**config.mk**
```make
export PLATFORM = ihp-sg13g2
export DESIGN_NAME = operation_unit_seq_flat
export DESIGN_NICKNAME = d
export VERILOG_FILES = /design/src/rtl/operation_unit_seq_pkg.sv /design/src/rtl/operation_unit_seq_if.sv /design/src/rtl/operation_unit_seq_alu.sv /design/src/rtl/operation_unit_seq.sv /design/src/flat_wrapper.sv
export SDC_FILE = /design/constraint.sdc
export NUM_CORES = 1
export LEC_CHECK = 0
export BUFFER_PORTS_ARGS = -buffer_cell sg13g2_buf_2
export CAP_MARGIN = 20
export CORE_MARGIN = 20
export CORE_UTILIZATION = 29
export DETAILED_ROUTE_END_ITERATION = 7
export PLACE_DENSITY_LB_ADDON = 0.12
export SLEW_MARGIN = 20
export SYNTH_ARGS = -nofsm -noshare
export SYNTH_HDL_FRONTEND = slang
export SYNTH_SLANG_ARGS = --single-unit
```
**constraint.sdc**
```tcl
create_clock -name clk -period 3.5 [get_ports clk]
set_input_delay 0.7 -clock clk [delete_from_list [all_inputs] [get_ports clk]]
set_output_delay 0.7 -clock clk [all_outputs]
set_load 0.01 [all_outputs]
```
**src/rtl/operation_unit_seq_pkg.sv**
```systemverilog
// Shared definitions for the accumulator/ALU execution unit.
//   - opcode encodings (4-bit op field driven by the control unit)
//   - FSM state encoding for the multi-cycle sequencer
//   - small decode helper
package operation_unit_seq_pkg;

  localparam logic [3:0] OP_LOAD = 4'd0;
  localparam logic [3:0] OP_ADD  = 4'd1;
  localparam logic [3:0] OP_ADC  = 4'd2;
  localparam logic [3:0] OP_SUB  = 4'd3;
  localparam logic [3:0] OP_AND  = 4'd4;
  localparam logic [3:0] OP_OR   = 4'd5;
  localparam logic [3:0] OP_XOR  = 4'd6;
  localparam logic [3:0] OP_NOT  = 4'd7;
  localparam logic [3:0] OP_SHL  = 4'd8;
  localparam logic [3:0] OP_SHR  = 4'd9;
  localparam logic [3:0] OP_MUL  = 4'd10;
  localparam logic [3:0] OP_CLC  = 4'd11;
  // 12..15 are NOPs

  typedef enum logic [1:0] {
    S_IDLE  = 2'd0,
    S_SHIFT = 2'd1,
    S_MUL   = 2'd2
  } state_e;

  function automatic logic is_shift(input logic [3:0] op);
    return (op == OP_SHL) || (op == OP_SHR);
  endfunction

endpackage

```
**src/rtl/operation_unit_seq_if.sv**
```systemverilog
// Control/data bus between the control unit and the execution unit.
//   master : control side (drives start/op/acc_sel/in_b, observes status)
//   slave  : execution unit (drives busy/done/result/mul_hi/cy/z)
interface operation_unit_seq_if #(
  parameter int WIDTH = 8,
  parameter int NACC  = 4
);
  localparam int ASEL_W = (NACC > 1) ? $clog2(NACC) : 1;

  logic              start;
  logic [3:0]        op;
  logic [ASEL_W-1:0] acc_sel;
  logic [WIDTH-1:0]  in_b;
  logic              busy;
  logic              done;
  logic [WIDTH-1:0]  result;
  logic [WIDTH-1:0]  mul_hi;
  logic              cy;
  logic              z;

  modport master (
    output start, op, acc_sel, in_b,
    input  busy, done, result, mul_hi, cy, z
  );

  modport slave (
    input  start, op, acc_sel, in_b,
    output busy, done, result, mul_hi, cy, z
  );

endinterface

```
**src/rtl/operation_unit_seq_alu.sv**
```systemverilog
// alu_comb: purely combinational single-cycle operations.
//   a, b   : accumulator value and bus operand
//   op     : opcode
//   cy_in  : current carry flag
//   res    : value to write back to the accumulator
//   cy_out : next carry flag (cy_in when the op leaves it alone)
//   we     : accumulator (and zero flag) write enable
// Shift opcodes only arrive here with a zero count, so they pass A through.
module alu_comb
  import operation_unit_seq_pkg::*;
#(
  parameter int WIDTH = 8
) (
  input  logic [WIDTH-1:0] a,
  input  logic [WIDTH-1:0] b,
  input  logic [3:0]       op,
  input  logic             cy_in,
  output logic [WIDTH-1:0] res,
  output logic             cy_out,
  output logic             we
);

  logic [WIDTH:0] sum;

  always_comb begin
    res    = a;
    cy_out = cy_in;
    we     = 1'b1;
    sum    = '0;
    case (op)
      OP_LOAD: res = b;
      OP_ADD: begin
        sum    = {1'b0, a} + {1'b0, b};
        res    = sum[WIDTH-1:0];
        cy_out = sum[WIDTH];
      end
      OP_ADC: begin
        sum    = {1'b0, a} + {1'b0, b} + {{WIDTH{1'b0}}, cy_in};
        res    = sum[WIDTH-1:0];
        cy_out = sum[WIDTH];
      end
      OP_SUB: begin
        // bit WIDTH of the extended difference is the borrow (a < b)
        sum    = {1'b0, a} - {1'b0, b};
        res    = sum[WIDTH-1:0];
        cy_out = sum[WIDTH];
      end
      OP_AND:  res = a & b;
      OP_OR:   res = a | b;
      OP_XOR:  res = a ^ b;
      OP_NOT:  res = ~a;
      OP_SHL, OP_SHR: res = a;
      OP_CLC: begin
        cy_out = 1'b0;
        we     = 1'b0;
      end
      default: we = 1'b0;  // MUL (never committed here) and NOPs
    endcase
  end

endmodule

```
**src/rtl/operation_unit_seq.sv**
```systemverilog
// operation_unit_seq: NACC-accumulator execution unit with shared CY/Z flags.
//   clk, rst : clock, synchronous active-high reset
//   bus      : slave side of operation_unit_seq_if
//              start/op/acc_sel/in_b in; busy/done/result/mul_hi/cy/z out
// Single-cycle ops commit on the accepting edge. SHL/SHR (count >= 1) and MUL
// run in work registers one step per edge and write the accumulator only on
// the final step, so partial values are never visible through result.
module operation_unit_seq
  import operation_unit_seq_pkg::*;
#(
  parameter int WIDTH = 8,
  parameter int NACC  = 4
) (
  input  logic                clk,
  input  logic                rst,
  operation_unit_seq_if.slave bus
);

  localparam int ASEL_W = (NACC > 1) ? $clog2(NACC) : 1;
  localparam int CNT_W  = $clog2(WIDTH + 1);
  localparam logic [WIDTH-1:0] WMAX = WIDTH[WIDTH-1:0];

  logic [NACC-1:0][WIDTH-1:0] acc_q;
  logic [WIDTH-1:0]  mul_hi_q;
  logic              cy_q, z_q, done_q;

  state_e            state_q, state_nxt;
  logic [CNT_W-1:0]  cnt_q, cnt_nxt;
  logic [WIDTH-1:0]  wk_q, wk_nxt;     // shift value / multiplier low half
  logic [WIDTH-1:0]  hi_q, hi_nxt;     // product high half
  logic [WIDTH-1:0]  b_q, b_nxt;       // latched multiplicand
  logic              shl_q, shl_nxt;   // shift direction
  logic [ASEL_W-1:0] sel_q, sel_nxt;   // target accumulator of op in flight

  logic              acc_we, cy_we, z_we, mh_we, commit;
  logic [ASEL_W-1:0] acc_idx;
  logic [WIDTH-1:0]  acc_wd, mh_wd;
  logic              cy_wd;

  logic [WIDTH-1:0]  acc_rd;
  logic [WIDTH-1:0]  alu_res;
  logic              alu_cy, alu_we;
  logic              accept, bit_out;
  logic [WIDTH-1:0]  n_full;
  logic [CNT_W-1:0]  n_cnt;
  logic [WIDTH:0]    madd;
  logic [2*WIDTH:0]  mstep;

  // Read mux follows the live acc_sel; out-of-range selects read zero.
  always_comb begin
    acc_rd = '0;
    for (int i = 0; i < NACC; i++)
      if (bus.acc_sel == ASEL_W'(i)) acc_rd = acc_q[i];
  end

  alu_comb #(.WIDTH(WIDTH)) u_alu (
    .a      (acc_rd),
    .b      (bus.in_b),
    .op     (bus.op),
    .cy_in  (cy_q),
    .res    (alu_res),
    .cy_out (alu_cy),
    .we     (alu_we)
  );

  assign accept = bus.start && (state_q == S_IDLE);
  assign n_full = (bus.in_b > WMAX) ? WMAX : bus.in_b;
  assign n_cnt  = n_full[CNT_W-1:0];

  // One shift-add step: add multiplicand if the multiplier LSB is set, then
  // shift {carry, hi, lo} right; lo gradually fills with product bits.
  assign madd  = {1'b0, hi_q} + (wk_q[0] ? {1'b0, b_q} : {(WIDTH+1){1'b0}});
  assign mstep = {madd, wk_q};
  assign bit_out = shl_q ? wk_q[WIDTH-1] : wk_q[0];

  always_comb begin
    state_nxt = state_q;
    cnt_nxt   = cnt_q;
    wk_nxt    = wk_q;
    hi_nxt    = hi_q;
    b_nxt     = b_q;
    shl_nxt   = shl_q;
    sel_nxt   = sel_q;
    commit    = 1'b0;
    acc_we    = 1'b0;
    acc_idx   = sel_q;
    acc_wd    = wk_q;
    cy_we     = 1'b0;
    cy_wd     = cy_q;
    z_we      = 1'b0;
    mh_we     = 1'b0;
    mh_wd     = hi_q;
    case (state_q)
      S_IDLE: begin
        if (accept) begin
          sel_nxt = bus.acc_sel;
          b_nxt   = bus.in_b;
          wk_nxt  = acc_rd;
          if (is_shift(bus.op) && (n_cnt != '0)) begin
            state_nxt = S_SHIFT;
            cnt_nxt   = n_cnt;
            shl_nxt   = (bus.op == OP_SHL);
          end else if (bus.op == OP_MUL) begin
            state_nxt = S_MUL;
            cnt_nxt   = CNT_W'(WIDTH);
            hi_nxt    = '0;
          end else begin
            commit  = 1'b1;
            acc_we  = alu_we;
            acc_idx = bus.acc_sel;
            acc_wd  = alu_res;
            z_we    = alu_we;
            cy_we   = 1'b1;
            cy_wd   = alu_cy;
          end
        end
      end
      S_SHIFT: begin
        wk_nxt  = shl_q ? (wk_q << 1) : (wk_q >> 1);
        cnt_nxt = cnt_q - CNT_W'(1);
        if (cnt_q == CNT_W'(1)) begin
          state_nxt = S_IDLE;
          commit    = 1'b1;
          acc_we    = 1'b1;
          acc_wd    = wk_nxt;
          z_we      = 1'b1;
          cy_we     = 1'b1;
          cy_wd     = bit_out;
        end
      end
      S_MUL: begin
        hi_nxt  = mstep[2*WIDTH:WIDTH+1];
        wk_nxt  = mstep[WIDTH:1];
        cnt_nxt = cnt_q - CNT_W'(1);
        if (cnt_q == CNT_W'(1)) begin
          state_nxt = S_IDLE;
          commit    = 1'b1;
          acc_we    = 1'b1;
          acc_wd    = wk_nxt;
          z_we      = 1'b1;
          cy_we     = 1'b1;
          cy_wd     = 1'b0;
          mh_we     = 1'b1;
          mh_wd     = hi_nxt;
        end
      end
      default: state_nxt = S_IDLE;
    endcase
  end

  always_ff @(posedge clk) begin
    if (rst) begin
      state_q  <= S_IDLE;
      acc_q    <= '0;
      mul_hi_q <= '0;
      cy_q     <= 1'b0;
      z_q      <= 1'b1;
      done_q   <= 1'b0;
      cnt_q    <= '0;
      wk_q     <= '0;
      hi_q     <= '0;
      b_q      <= '0;
      shl_q    <= 1'b0;
      sel_q    <= '0;
    end else begin
      state_q <= state_nxt;
      cnt_q   <= cnt_nxt;
      wk_q    <= wk_nxt;
      hi_q    <= hi_nxt;
      b_q     <= b_nxt;
      shl_q   <= shl_nxt;
      sel_q   <= sel_nxt;
      done_q  <= commit;
      for (int i = 0; i < NACC; i++)
        if (acc_we && (acc_idx == ASEL_W'(i))) acc_q[i] <= acc_wd;
      if (z_we)  z_q      <= (acc_wd == '0);
      if (cy_we) cy_q     <= cy_wd;
      if (mh_we) mul_hi_q <= mh_wd;
    end
  end

  assign bus.busy   = (state_q != S_IDLE);
  assign bus.done   = done_q;
  assign bus.result = acc_rd;
  assign bus.mul_hi = mul_hi_q;
  assign bus.cy     = cy_q;
  assign bus.z      = z_q;

endmodule
```
**src/flat_wrapper.sv**
```systemverilog
// flat-port wrapper written by rule: the top's interface ports become plain ports
module operation_unit_seq_flat import operation_unit_seq_pkg::*;
#(
  parameter int WIDTH = 8,
  parameter int NACC  = 4
)
  (clk, rst, bus_start, bus_op, bus_acc_sel, bus_in_b, bus_busy, bus_done, bus_result, bus_mul_hi, bus_cy, bus_z);
  operation_unit_seq_if #(.WIDTH(WIDTH), .NACC(NACC)) bus_i ();
  input  logic clk;
  input  logic rst;
  input wire logic [$bits(bus_i.start)-1:0] bus_start;
  input wire logic [$bits(bus_i.op)-1:0] bus_op;
  input wire logic [$bits(bus_i.acc_sel)-1:0] bus_acc_sel;
  input wire logic [$bits(bus_i.in_b)-1:0] bus_in_b;
  output wire logic [$bits(bus_i.busy)-1:0] bus_busy;
  output wire logic [$bits(bus_i.done)-1:0] bus_done;
  output wire logic [$bits(bus_i.result)-1:0] bus_result;
  output wire logic [$bits(bus_i.mul_hi)-1:0] bus_mul_hi;
  output wire logic [$bits(bus_i.cy)-1:0] bus_cy;
  output wire logic [$bits(bus_i.z)-1:0] bus_z;
  assign bus_i.start = bus_start;
  assign bus_i.op = bus_op;
  assign bus_i.acc_sel = bus_acc_sel;
  assign bus_i.in_b = bus_in_b;
  assign bus_busy = bus_i.busy;
  assign bus_done = bus_i.done;
  assign bus_result = bus_i.result;
  assign bus_mul_hi = bus_i.mul_hi;
  assign bus_cy = bus_i.cy;
  assign bus_z = bus_i.z;
  operation_unit_seq #(.WIDTH(WIDTH), .NACC(NACC)) u_core (.clk(clk), .rst(rst), .bus(bus_i));
endmodule
```
==> results of run 1 <==
[layout by cell type, fill, tap and decap left out, types with 11 or more instances in the layout]
| master | n |
|---|---|
| a21o_1 | 13 |
| nand3_1 | 26 |
| nor2b_1 | 28 |
| buf_2 | 36 |
| a221oi_1 | 24 |
| nor3_1 | 27 |
| inv_1 | 43 |
| a22oi_1 | 33 |
| o21ai_1 | 86 |
| nor2_1 | 97 |
| xnor2_1 | 23 |
| tiehi | 76 |
| nand2_1 | 109 |
| and2_1 | 14 |
| a21oi_1 | 94 |
| buf_16 | 16 |
| buf_1 | 66 |
| or2_1 | 11 |
| xor2_1 | 11 |
| nand2b_1 | 14 |
| dfrbpq_1 | 76 |
[final cells by class]
class	instances	share of cell area
multi-input combinational	663	0.517
sequential	76	0.296
timing repair buffer	102	0.0641
clock buffer	17	0.0596
tie	76	0.0439
inverter	40	0.0175
clock inverter	4	0.00173
[registers in the layout, indices dropped and copies added (netlist names)]
| signal | cells |
|---|---|
| u_core.cnt_q | 4 |
| u_core.state_q | 2 |
| u_core.shl_q | 1 |
| u_core.b_q | 8 |
| u_core.bus.mul_hi | 8 |
| u_core.bus.z | 1 |
| u_core.acc_q | 32 |
| u_core.bus.cy | 1 |
| u_core.wk_q | 8 |
| u_core.sel_q | 2 |
| u_core.hi_q | 8 |
| u_core.bus.done | 1 |
[power breakdown]
| part | total [mW] | internal [mW] | switching [mW] |
|---|---|---|---|
| clock network | 0.991 | 0.687 | 0.303 |
| registers | 1.23 | 1.21 | 0.0183 |
| logic | 0.295 | 0.0977 | 0.198 |
| total | 2.52 | 2.00 | 0.519 |
[metal layers]
| layer | global-route usage | vias up | share of wire |
|---|---|---|---|
| Metal5 | 0 | - | 0 |
| Metal1 | - | 3195 | - |
| Metal3 | 0.119 | 157 | 0.47 |
| Metal4 | 0.00292 | 0 | 0.046 |
| Metal2 | 0.169 | 2937 | 0.49 |
[cell families (layout without fill, tap and decap cells)]
| logic type | after synthesis | in the layout |
|---|---|---|
| simple gates | 360 | 360 |
| compound gates | 252 | 252 |
| buf+inv | 118 | 163 |
| flops | 76 | 76 |
| xor+xnor | 34 | 34 |
| mux | 17 | 17 |
| other cells | 1 | 76 |
[cells in the mapped netlist (all sizes together)]
library cell and n:
dfrbpq 76, nand2 109, a21o 13, or4 3
o21ai 86, nand2b 14, nor4 9, or3 4
buf 78, and3 1, mux2 9, mux4 8
nand3b 8, nor2b 28, xnor2 23, nor3 29
or2 11, and2 14, xor2 11, nand3 26
inv 40, a21oi 96, nor2 97, tiehi 1
nand4 7, a22oi 33, a221oi 24
[worst min path at each step]
stage / start / to / depth (start not counted)
floorplan: u_core.acc_q[1] / u_core.acc_q[1] / 2
global placement: u_core.bus.mul_hi[6] / u_core.bus.mul_hi[6] / 2
detailed placement: u_core.bus.mul_hi[6] / u_core.bus.mul_hi[6] / 2
CTS: u_core.bus.mul_hi[6] / u_core.bus.mul_hi[6] / 2
global route: u_core.bus.mul_hi[6] / u_core.bus.mul_hi[6] / 2
finish: u_core.bus.mul_hi[6] / u_core.bus.mul_hi[6] / 2
[critical path, cell delays in order]
cell and delay (ns):
buf_2 0.15, buf_1 0.28, mux4_1 0.39, xnor2_1 0.30, nor3_1 0.10, nand2b_1 0.10, nand3_1 0.06, nand4_1 0.11
a21oi_1 0.13, nand2_1 0.07, or4_1 0.18, a22oi_1 0.22, a21o_1 0.17
==> summary.txt, run 1 <==
STA
  – Max Fclk: 360 MHz
  – Slew HR: 0.747
  – Max Transition Viols Final: 0
  – RSZ-0062 raised after global routing: false
  – Clock Skews: 0.00717 ns
  – Worst setup margin: 0.719 ns
  – WHS: 0.291 ns
  – Final setup vio count: 0
  – Post-route clock period utilization: 0.795
  – Max-fanout violation count: 1
  – Post-layout minimum cycle time: 2.78 ns
  – Final Hold Viols: 0
  – Worst Tran Pin Value: 0.633 ns
  – Setup TNS: 0 ns

Yosys
  – Compound-Gate Fraction of Synth Area: 0.228
  – Xor-xnor portion of the synthesized cell area: 0.0444
  – Post-synthesis mux area share: 0.0421
  – Yosys top cell by area: dfrbpq_1
  – Synth unique cells: 35
  – Synthesized area per cell: 13.0 um^2
  – Share of the synthesized area in the top cell type: 0.335
  – Post-Syn Instances: 858
  – Simple-gate share of the synthesized area: 0.271
  – Largest family of logic cells by synthesized area: simple AND/OR/NAND/NOR gates
  – Netlist Area Pre-Place: 11100 um^2
  – Register area share after synthesis: 0.335
  – Warnings from Yosys: 1
  – Post-synthesis register bit count: 76
  – Synth area leaders: dfrbpq_1, a21oi_1, nand2_1

Run
  – Max-cap violations: 0

Routing
  – Routed wl Metal4: 1.34 mm
  – Final WL: 29.3 mm
  – Metal3 WL post-DR: 13.7 mm
  – Post-route ant nets: 0
  – DR pass1 iterations: 4
  – Metal2 wire length: 14.2 mm
  – Via count: 6289
  – Vias/cell: 6.43
  – Drt drc: 0
  – WL per Instance: 29.9 um
  – DRT iter0 DRCs: 397

Cells and area
  – Share of cells above drive strength 1: 0.0603
  – Finished Layout Cells: 978
  – Layout Nets: 993
  – Multi-input combinational cell area: 6510 um^2
  – Post-route cell area: 12600 um^2
  – Fin util: 0.334
  – Layout fillers: 2569
  – Diode count: 0
  – Storage cell area: 3720 um^2
  – Area grow syn2layout: 13.1%

Placed design
  – GPL Wtd Cong: 0.479
  – Detailed Place HPWL: 23.4 mm
  – # port buffers: 36
  – Placed insts: 957
  – Post-Place Setup Slack: 0.388 ns
  – Area post-placement: 11800 um^2

Worst setup path
  – Critical Path AT: 2.96 ns
  – R2r setup slk: 1.11 ns
  – Critical-path maximum fanout: 8
  – Worst Setup EP: u_core.bus.z
  – Worst r2r src: u_core.state_q[0]
  – R2R depth: 12
  – Worst Path Class, Setup: primary input to register
  – WP data required: 3.68 ns
  – CP startpoint: bus_acc_sel[0]
  – Crit Reg-Reg Endpoint: u_core.bus.z
  – Crit path capture type: register
  – Critical Path Start Type: primary input

Clock tree
  – # resized after CTS: 0
  – CTS max path bufs: 2
  – Hold_buf cts: 0
  – Clock Root Buffer: buf_8
  – CTS buffer count: 17
  – CTS clock-pin slew for the worst setup and hold paths: 0.03 ns
  – Worst-Skew Late Latency: 0.30 ns
  – CTS tree: done
  – Post-CTS Setup Bufs: 0
  – Clock Sinks: 76
  – H-tree Lvls: 4

Floorplanning
  – Initial core utilization: 0.295
  – # IOs: 37
  – # rows: 51
  – Die Wd: 236 um
  – Die Ht: 236 um
  – Core area: 37700 um^2
  – DIE AREA: 55600 um^2
  – Tapcells: 0

Global routing
  – First-pass GRT wire length: 44.7 mm
  – Initial antenna violation count: 0
  – Largest net degree at the start of global routing: 17
  – Gr usage total: 0.0715
  – GR Overflow Total: 0
  – Vias in the first global route: 6402

Pwr
  – Pwr Density: 200 nW/um^2
  – Pwr Total: 2.52 mW
  – LEAKAGE: 1600 nW
  – Worst vdd ir: 5.44 mV

Run status
  – Status: finished with violations
  – Violated checks: fanout limit

Hold path
  – Worst Hold Class: register to register
(Power assumes the default switching activity.)
==> run 2, diff against run 1 <==
--- a/config.mk
+++ b/config.mk
@@ -5,6 +5,7 @@
 export SDC_FILE = /design/constraint.sdc
 export NUM_CORES = 1
 export LEC_CHECK = 0
+export ABC_AREA = 1
 export BUFFER_PORTS_ARGS = -buffer_cell sg13g2_buf_2
 export CAP_MARGIN = 20
 export CORE_MARGIN = 20
==> constraint.sdc (replaced) <==
create_clock -name clk -period 2.55 [get_ports clk]
set_input_delay 0.51 -clock clk [delete_from_list [all_inputs] [get_ports clk]]
set_output_delay 0.51 -clock clk [all_outputs]
set_load 0.01 [all_outputs]
==> run 2 against run 1 <==
The flow still finishes with violations (fanout limit). Via count is 11% lower. Utilization is 3.3 points higher. Clock power is 37% higher. Design area is 5.3% lower. Global-route usage is 0.38 points lower. First-iteration DRC count is 28% lower. Register-to-register slack worse by 0.57 ns. Clock-buffer cell count stayed put. Clock skew is 0.0065 ns higher. Largest cell class unchanged.
==> summary.txt, run 2 <==
Pwr
  – LEAKAGE: 1320 nW
  – Pwr Total: 3.75 mW
  – Pwr Density: 314 nW/um^2
  – Worst vdd ir: 17.4 mV

Floorplanning
  – Initial core utilization: 0.300
  – Tapcells: 0
  – Die Ht: 223 um
  – Die Wd: 223 um
  – # IOs: 37
  – DIE AREA: 49900 um^2
  – Core area: 32500 um^2
  – # rows: 47

Yosys
  – Post-Syn Instances: 787
  – Xor-xnor portion of the synthesized cell area: 0.0223
  – Warnings from Yosys: 1
  – Largest family of logic cells by synthesized area: simple AND/OR/NAND/NOR gates
  – Ys flop type: dfrbpq_1
  – Synthesized area per cell: 12.4 um^2
  – Post-synthesis mux area share: 0
  – Synth top cells by count: nand2_1, o21ai_1, a21oi_1
  – Simple-gate share of the synthesized area: 0.278
  – Cell with the most instances after synthesis: nand2_1
  – Register area share after synthesis: 0.382
  – Post-synthesis register bit count: 76
  – Synth unique cells: 34
  – Share of the synthesized area in the top cell type: 0.382
  – Netlist Area Pre-Place: 9740 um^2
  – Synth area leaders: dfrbpq_1, nand2_1, o21ai_1
  – Yosys top cell by area: dfrbpq_1
  – Compound-Gate Fraction of Synth Area: 0.227

Placed design
  – # port buffers: 36
  – GPL Wtd Cong: 0.494
  – Placed insts: 967
  – Detailed Place HPWL: 20.6 mm
  – Area post-placement: 11100 um^2
  – Post-Place Setup Slack: -0.0128 ns

STA
  – Worst Tran Pin Value: 0.408 ns
  – Max Fclk: 444 MHz
  – Post-route clock period utilization: 0.883
  – Final Hold Viols: 0
  – Max Transition Viols Final: 0
  – Max-fanout violation count: 1
  – Final setup vio count: 0
  – WHS: 0.302 ns
  – Clock Skews: 0.0136 ns
  – Setup TNS: 0 ns
  – RSZ-0062 raised after global routing: false
  – Post-layout minimum cycle time: 2.25 ns
  – Slew HR: 0.837
  – Worst setup margin: 0.299 ns

Run status
  – Status: finished with violations
  – Violated checks: fanout limit

Clock tree
  – Worst-Skew Late Latency: 0.30 ns
  – CTS max path bufs: 2
  – Post-CTS Setup Bufs: 0
  – H-tree Lvls: 4
  – CTS buffer count: 17
  – Clock Sinks: 76
  – CTS tree: done
  – CTS clock-pin slew for the worst setup and hold paths: 0.03 ns
  – Hold_buf cts: 0
  – # resized after CTS: 0
  – Clock Root Buffer: buf_8

Routing
  – Post-route ant nets: 0
  – Final WL: 24.9 mm
  – Vias/cell: 5.65
  – DR pass1 iterations: 4
  – WL per Instance: 25.2 um
  – DRT iter0 DRCs: 284
  – Via count: 5586
  – Drt drc: 0

Worst setup path
  – Critical-path maximum fanout: 5
  – WP data required: 2.72 ns
  – CP max stage cell: nor3_1
  – Max stage delay on crit path: 0.17 ns
  – Critical Path Start Type: primary input
  – Critical Path AT: 2.42 ns
  – Worst Path Class, Setup: primary input to register
  – Crit path capture type: register
  – Critical-path cell list: buf_2 -> nor3_1 -> nand3_1 -> buf_4 -> o21ai_1 -> nand2_1 -> nor2_2 -> buf_2 -> o21ai_1 -> nor3_1 -> o21ai_1 -> nand2_1 -> nand2_1 -> nor2_1 -> nand3_1 -> nor2_1 -> nand2_1 -> nor2_2 -> nand3_1 -> nand2_1
  – Most used cell, CP: nand2_1
  – R2r setup slk: 0.54 ns

Cells and area
  – Commonest non-fill, non-tap cell in the layout: nand2_1
  – Biggest register: u_core.acc_q
  – Most frequent cells in the layout: nand2_1, o21ai_1, inv_1, a21oi_1, buf_1
  – Multi-input combinational cell area: 5150 um^2
  – Fin util: 0.367
  – Area grow syn2layout: 22.3%
  – Finished Layout Cells: 988
  – Post-route cell area: 11900 um^2
  – Layout Nets: 1003
  – Layout fillers: 2186
  – Share of cells above drive strength 1: 0.119
  – Storage cell area: 3720 um^2
  – Diode count: 0
  – Max reg flops: 32

Global routing
  – Largest net degree at the start of global routing: 17
  – Initial antenna violation count: 0
  – Vias in the first global route: 5628
  – First-pass GRT wire length: 38.2 mm
  – GR Overflow Total: 0
  – Gr usage total: 0.0677

Run
  – Max-cap violations: 0

Hold path
  – Worst Hold Class: register to register
[run 2: changes by cell type after synthesis, moves of 12 or more]
cell / delta
inv_1: +58
buf_1: -38
nor2_1: -33
nand2_2: +24
nand2_1: +23
a221oi_1: -22
o21ai_1: +19
and2_1: -13
xnor2_1: -13
nor2_2: +12
[run 2: cell type report]
cell class              count  share of cell area
repair buffers            133              0.0940
flip-flops and latches     76               0.312
clock inverters             4             0.00183
tie cells                  76              0.0463
clock buffers              17              0.0629
multi-input cells         576               0.432
inverters                 106              0.0507
[run 2: path summary, 6_finish.rpt]
path                                        from             end  cells after the start
worst min-delay path              u_core.hi_q[0]  u_core.hi_q[0]                      2
worst max-delay path                 bus_in_b[6]    u_core.bus.z                     20
worst min register to register    u_core.hi_q[0]  u_core.hi_q[0]                      2
worst max register to register  u_core.acc_q[26]    u_core.bus.z                     24
[run 2: kinds of logic after synthesis]
logic type,after synthesis
AND/OR/NAND/NOR,325
flip-flops,76
AO/OA/AOI/OAI,236
XOR/XNOR,15
buffers and inverters,134
other,1
[run 2: report_power, final]
group | switching [mW] | internal (mW)
Sequential | 0.0477 | 1.73
Combinational | 0.398 | 0.205
Clock | 0.417 | 0.943
Total | 0.863 | 2.88
[run 2: metal layers]
| metal | part of all wire | wire [um] | global-route usage |
|---|---|---|---|
| Metal2 | 0.49 | 12100 | 0.158 |
| Metal5 | 0 | 0 | 0 |
| Metal4 | 0.048 | 1190 | 0.00201 |
| Metal3 | 0.47 | 11600 | 0.115 |
[run 2: critical path, delay by kind of cell]
| family | cells | cell delay, ns |
|---|---|---|
| AND/OR/NAND/NOR | 14 | 1.26 |
| AO/OA/AOI/OAI | 3 | 0.29 |
| buffers and inverters | 3 | 0.34 |
==> run 3, diff against run 2 <==
--- a/config.mk
+++ b/config.mk
@@ -11,8 +11,10 @@
 export CORE_MARGIN = 20
 export CORE_UTILIZATION = 29
 export DETAILED_ROUTE_END_ITERATION = 7
+export MAX_ROUTING_LAYER = Metal4
 export PLACE_DENSITY_LB_ADDON = 0.12
 export SLEW_MARGIN = 20
 export SYNTH_ARGS = -nofsm -noshare
 export SYNTH_HDL_FRONTEND = slang
+export SYNTH_HIERARCHICAL = 1
 export SYNTH_SLANG_ARGS = --single-unit
==> constraint.sdc (replaced) <==
create_clock -name clk -period 2.25 [get_ports clk]
set_input_delay 0.45 -clock clk [delete_from_list [all_inputs] [get_ports clk]]
set_output_delay 0.45 -clock clk [all_outputs]
set_load 0.01 [all_outputs]
==> run 3 against run 2 <==
The run ends with fanout limit, setup timing unresolved. Combinational power rose by 13%. Synthesized cell count fell by 5.7%. Total power rose by 13%. Sequential cell count did not move. Die area fell by 1.1%. Hold slack got worse by 0.015 ns. Critical endpoint is now u_core/acc_q[15].
==> summary.txt, run 3 <==
Cells and area
  – Share of cells above drive strength 1: 0.161
  – Storage cell area: 3720 um^2
  – Area grow syn2layout: 27.8%
  – Diode count: 0
  – Multi-input combinational cell area: 4940 um^2
  – Most frequent cells in the layout: buf_1, o21ai_1, inv_1, a21oi_1, nand2_1
  – Layout fillers: 2180
  – Fin util: 0.380
  – Commonest non-fill, non-tap cell in the layout: buf_1
  – Layout Nets: 1015
  – Biggest register: u_core/acc_q
  – Max reg flops: 32

STA
  – Clock Skews: 0.00910 ns
  – WHS: 0.287 ns
  – Final setup vio count: 5
  – Worst Tran Pin Value: 0.413 ns
  – Final Hold Viols: 0
  – Post-route clock period utilization: 1.01
  – Max Fclk: 439 MHz
  – Slew HR: 0.835
  – Max-fanout violation count: 1
  – Max Transition Viols Final: 0
  – RSZ-0062 raised after global routing: true
  – Worst setup margin: -0.0263 ns
  – Post-layout minimum cycle time: 2.28 ns

Clock tree
  – Worst-Skew Late Latency: 0.30 ns
  – H-tree Lvls: 4
  – Clock Root Buffer: buf_8
  – CTS tree: done
  – CTS clock-pin slew for the worst setup and hold paths: 0.03 ns
  – CTS buffer count: 17
  – Clock Sinks: 76
  – CTS max path bufs: 2

Pwr
  – Sw Ratio: 0.221
  – Part of the power in combinational logic: 0.162
  – Pwr Density: 344 nW/um^2
  – Clock Power Share: 0.361
  – Worst vdd ir: 5.60 mV
  – Cell-internal power: 3.29 mW
  – Sw Pwr: 936 uW
  – Seq pwr share: 0.478
  – LEAKAGE: 1300 nW

Worst setup path
  – Worst r2r src: u_core/acc_q[16]
  – CP delay by family, top: simple AND/OR/NAND/NOR gates
  – Buf/Inv on CP: 5
  – Critical Path AT: 2.45 ns
  – CP max stage cell: xnor2_1
  – Worst Setup EP: u_core/acc_q[15]
  – CP startpoint: bus_acc_sel[1]
  – Worst Path Class, Setup: primary input to register
  – Crit Reg-Reg Endpoint: u_core/acc_q[15]
  – Critical Path Start Type: primary input
  – Most used cell, CP: nand2_2
  – Critical path depth in cells: 27
  – R2R depth: 25
  – Critical-path maximum fanout: 5
  – Crit path capture type: register
  – WP data required: 2.43 ns
  – R2r setup slk: 0.11 ns
  – Max stage delay on crit path: 0.14 ns

Yosys
  – Netlist Area Pre-Place: 9620 um^2
  – Post-synthesis register bit count: 76
  – Cell with the most instances after synthesis: o21ai_1
  – Synth area leaders: dfrbpq_1, o21ai_1, a21oi_1
  – Synthesized area per cell: 13.0 um^2
  – Register area share after synthesis: 0.387
  – Synth unique cells: 36
  – Share of the synthesized area in the top cell type: 0.387
  – Warnings from Yosys: 5
  – Synth top cells by count: o21ai_1, nand2_1, a21oi_1, inv_1, dfrbpq_1
  – Ys flop type: dfrbpq_1
  – Yosys top cell by area: dfrbpq_1
  – Post-Syn Instances: 742

Routing
  – Routed wl Metal4: 660 um
  – Metal3 WL post-DR: 10.7 mm
  – Post-route ant nets: 0
  – DRT iter0 DRCs: 216
  – Drt drc: 0
  – WL per Instance: 23.5 um
  – DR pass1 iterations: 4
  – Via count: 5439
  – Metal2 wire length: 12.2 mm
  – Topmost layer with routed signal wires: Metal4
  – Final WL: 23.5 mm
  – Vias/cell: 5.44

Floorplanning
  – Core area: 32300 um^2
  – # rows: 47
  – Tapcells: 0
  – Die Ht: 222 um
  – Die Wd: 222 um
  – # IOs: 37
  – Initial core utilization: 0.298
  – DIE AREA: 49300 um^2

Placed design
  – Detailed Place HPWL: 18.9 mm
  – # port buffers: 36
  – GPL Wtd Cong: 0.587

Global routing
  – GR Overflow Total: 0
  – Vias in the first global route: 5674
  – Largest net degree at the start of global routing: 17
  – Gr usage total: 0.0913
  – Initial antenna violation count: 0
  – First-pass GRT wire length: 36.9 mm

Hold path
  – Worst Hold Class: register to register

Run status
  – Status: finished with violations
  – Violated checks: fanout limit, setup timing

Run
  – Max-cap violations: 0
## run 3: changes by cell type after synthesis, moves of 7 or more
cell	delta
buf_1	-10
nor2_1	-12
nor2_2	-7
nand2_1	-32
nor2b_1	-7
a21oi_2	+7
## run 3: per-stage QoR
step	cell area [um^2]	setup TNS (ns)	power, mW	setup WS, ns	cells
floorplan	10200	-0.901	2.45	-0.173	817
global placement	11200	-8.31	2.70	-0.399	961
detailed placement	11200	-8.84	2.70	-0.412	961
CTS	12300	-0.0262	4.26	-0.0185	1005
global route	12300	-4.70	4.42	-0.229	1000
finish	12300	-0.0912	4.23	-0.0263	1000
## run 3: final cells by class
class | count | share of cell area
flip-flops and latches | 76 | 0.303
clock buffers | 17 | 0.0610
clock inverters | 4 | 0.00177
multi-input cells | 528 | 0.402
tie cells | 76 | 0.0449
repair buffers | 190 | 0.132
inverters | 109 | 0.0551
## run 3: routing by layer
metal | track usage | up-vias
Metal2 | 0.156 | 2395
Metal1 | - | 2976
Metal3 | 0.111 | 68
Metal4 | 0.00252 | 0
Metal5 | - | -
## run 3: worst min-delay path, stage by stage, from the launching register on
cell and delay [ns]:
dfrbpq_1 0.18, inv_1 0.03, a21oi_1 0.05
## run 3: cell families (layout without fill, tap and decap cells)
kind of cell,Yosys count,count (layout),synth area share
DFF,76,76,0.387
buffers and inverters,137,320,0.105
other,1,76,0.000755
and+or+nand+nor,271,271,0.241
xor gates and xnor gates,16,16,0.0241
AOI/OAI and AO/OA,241,241,0.242
## run 3: how the worst min path moves through the flow
stage                startpoint          endpoint  slack, ns  cells past startpoint
2_1_floorplan  u_core/acc_q[14]  u_core/acc_q[14]       0.27                      2
3_3_place_gp    u_core/acc_q[7]   u_core/acc_q[7]       0.28                      2
3_5_place_dp   u_core/acc_q[13]  u_core/acc_q[13]       0.28                      2
4_1_cts        u_core/acc_q[13]  u_core/acc_q[13]       0.29                      2
5_1_grt        u_core/acc_q[13]  u_core/acc_q[13]       0.30                      2
6_report       u_core/acc_q[14]  u_core/acc_q[14]       0.29                      2
## run 3: timing repair
item | in CTS | in global routing
resized for setup | 12 | 12
pin swaps | 18 | 21
endpoints found under the setup margin | 17 | 31
hold buffers | 0 | 0
gates cloned | 0 | 0
setup buffers | 23 | 1
## run 3: power by group through the flow
stage	Combinational [mW]	Clock, mW	Sequential (mW)
2_1_floorplan	0.431	0	2.02
3_3_place_gp	0.662	0	2.04
3_5_place_dp	0.660	0	2.04
4_1_cts	0.681	1.56	2.02
5_1_grt	0.776	1.62	2.03
6_report	0.684	1.52	2.02
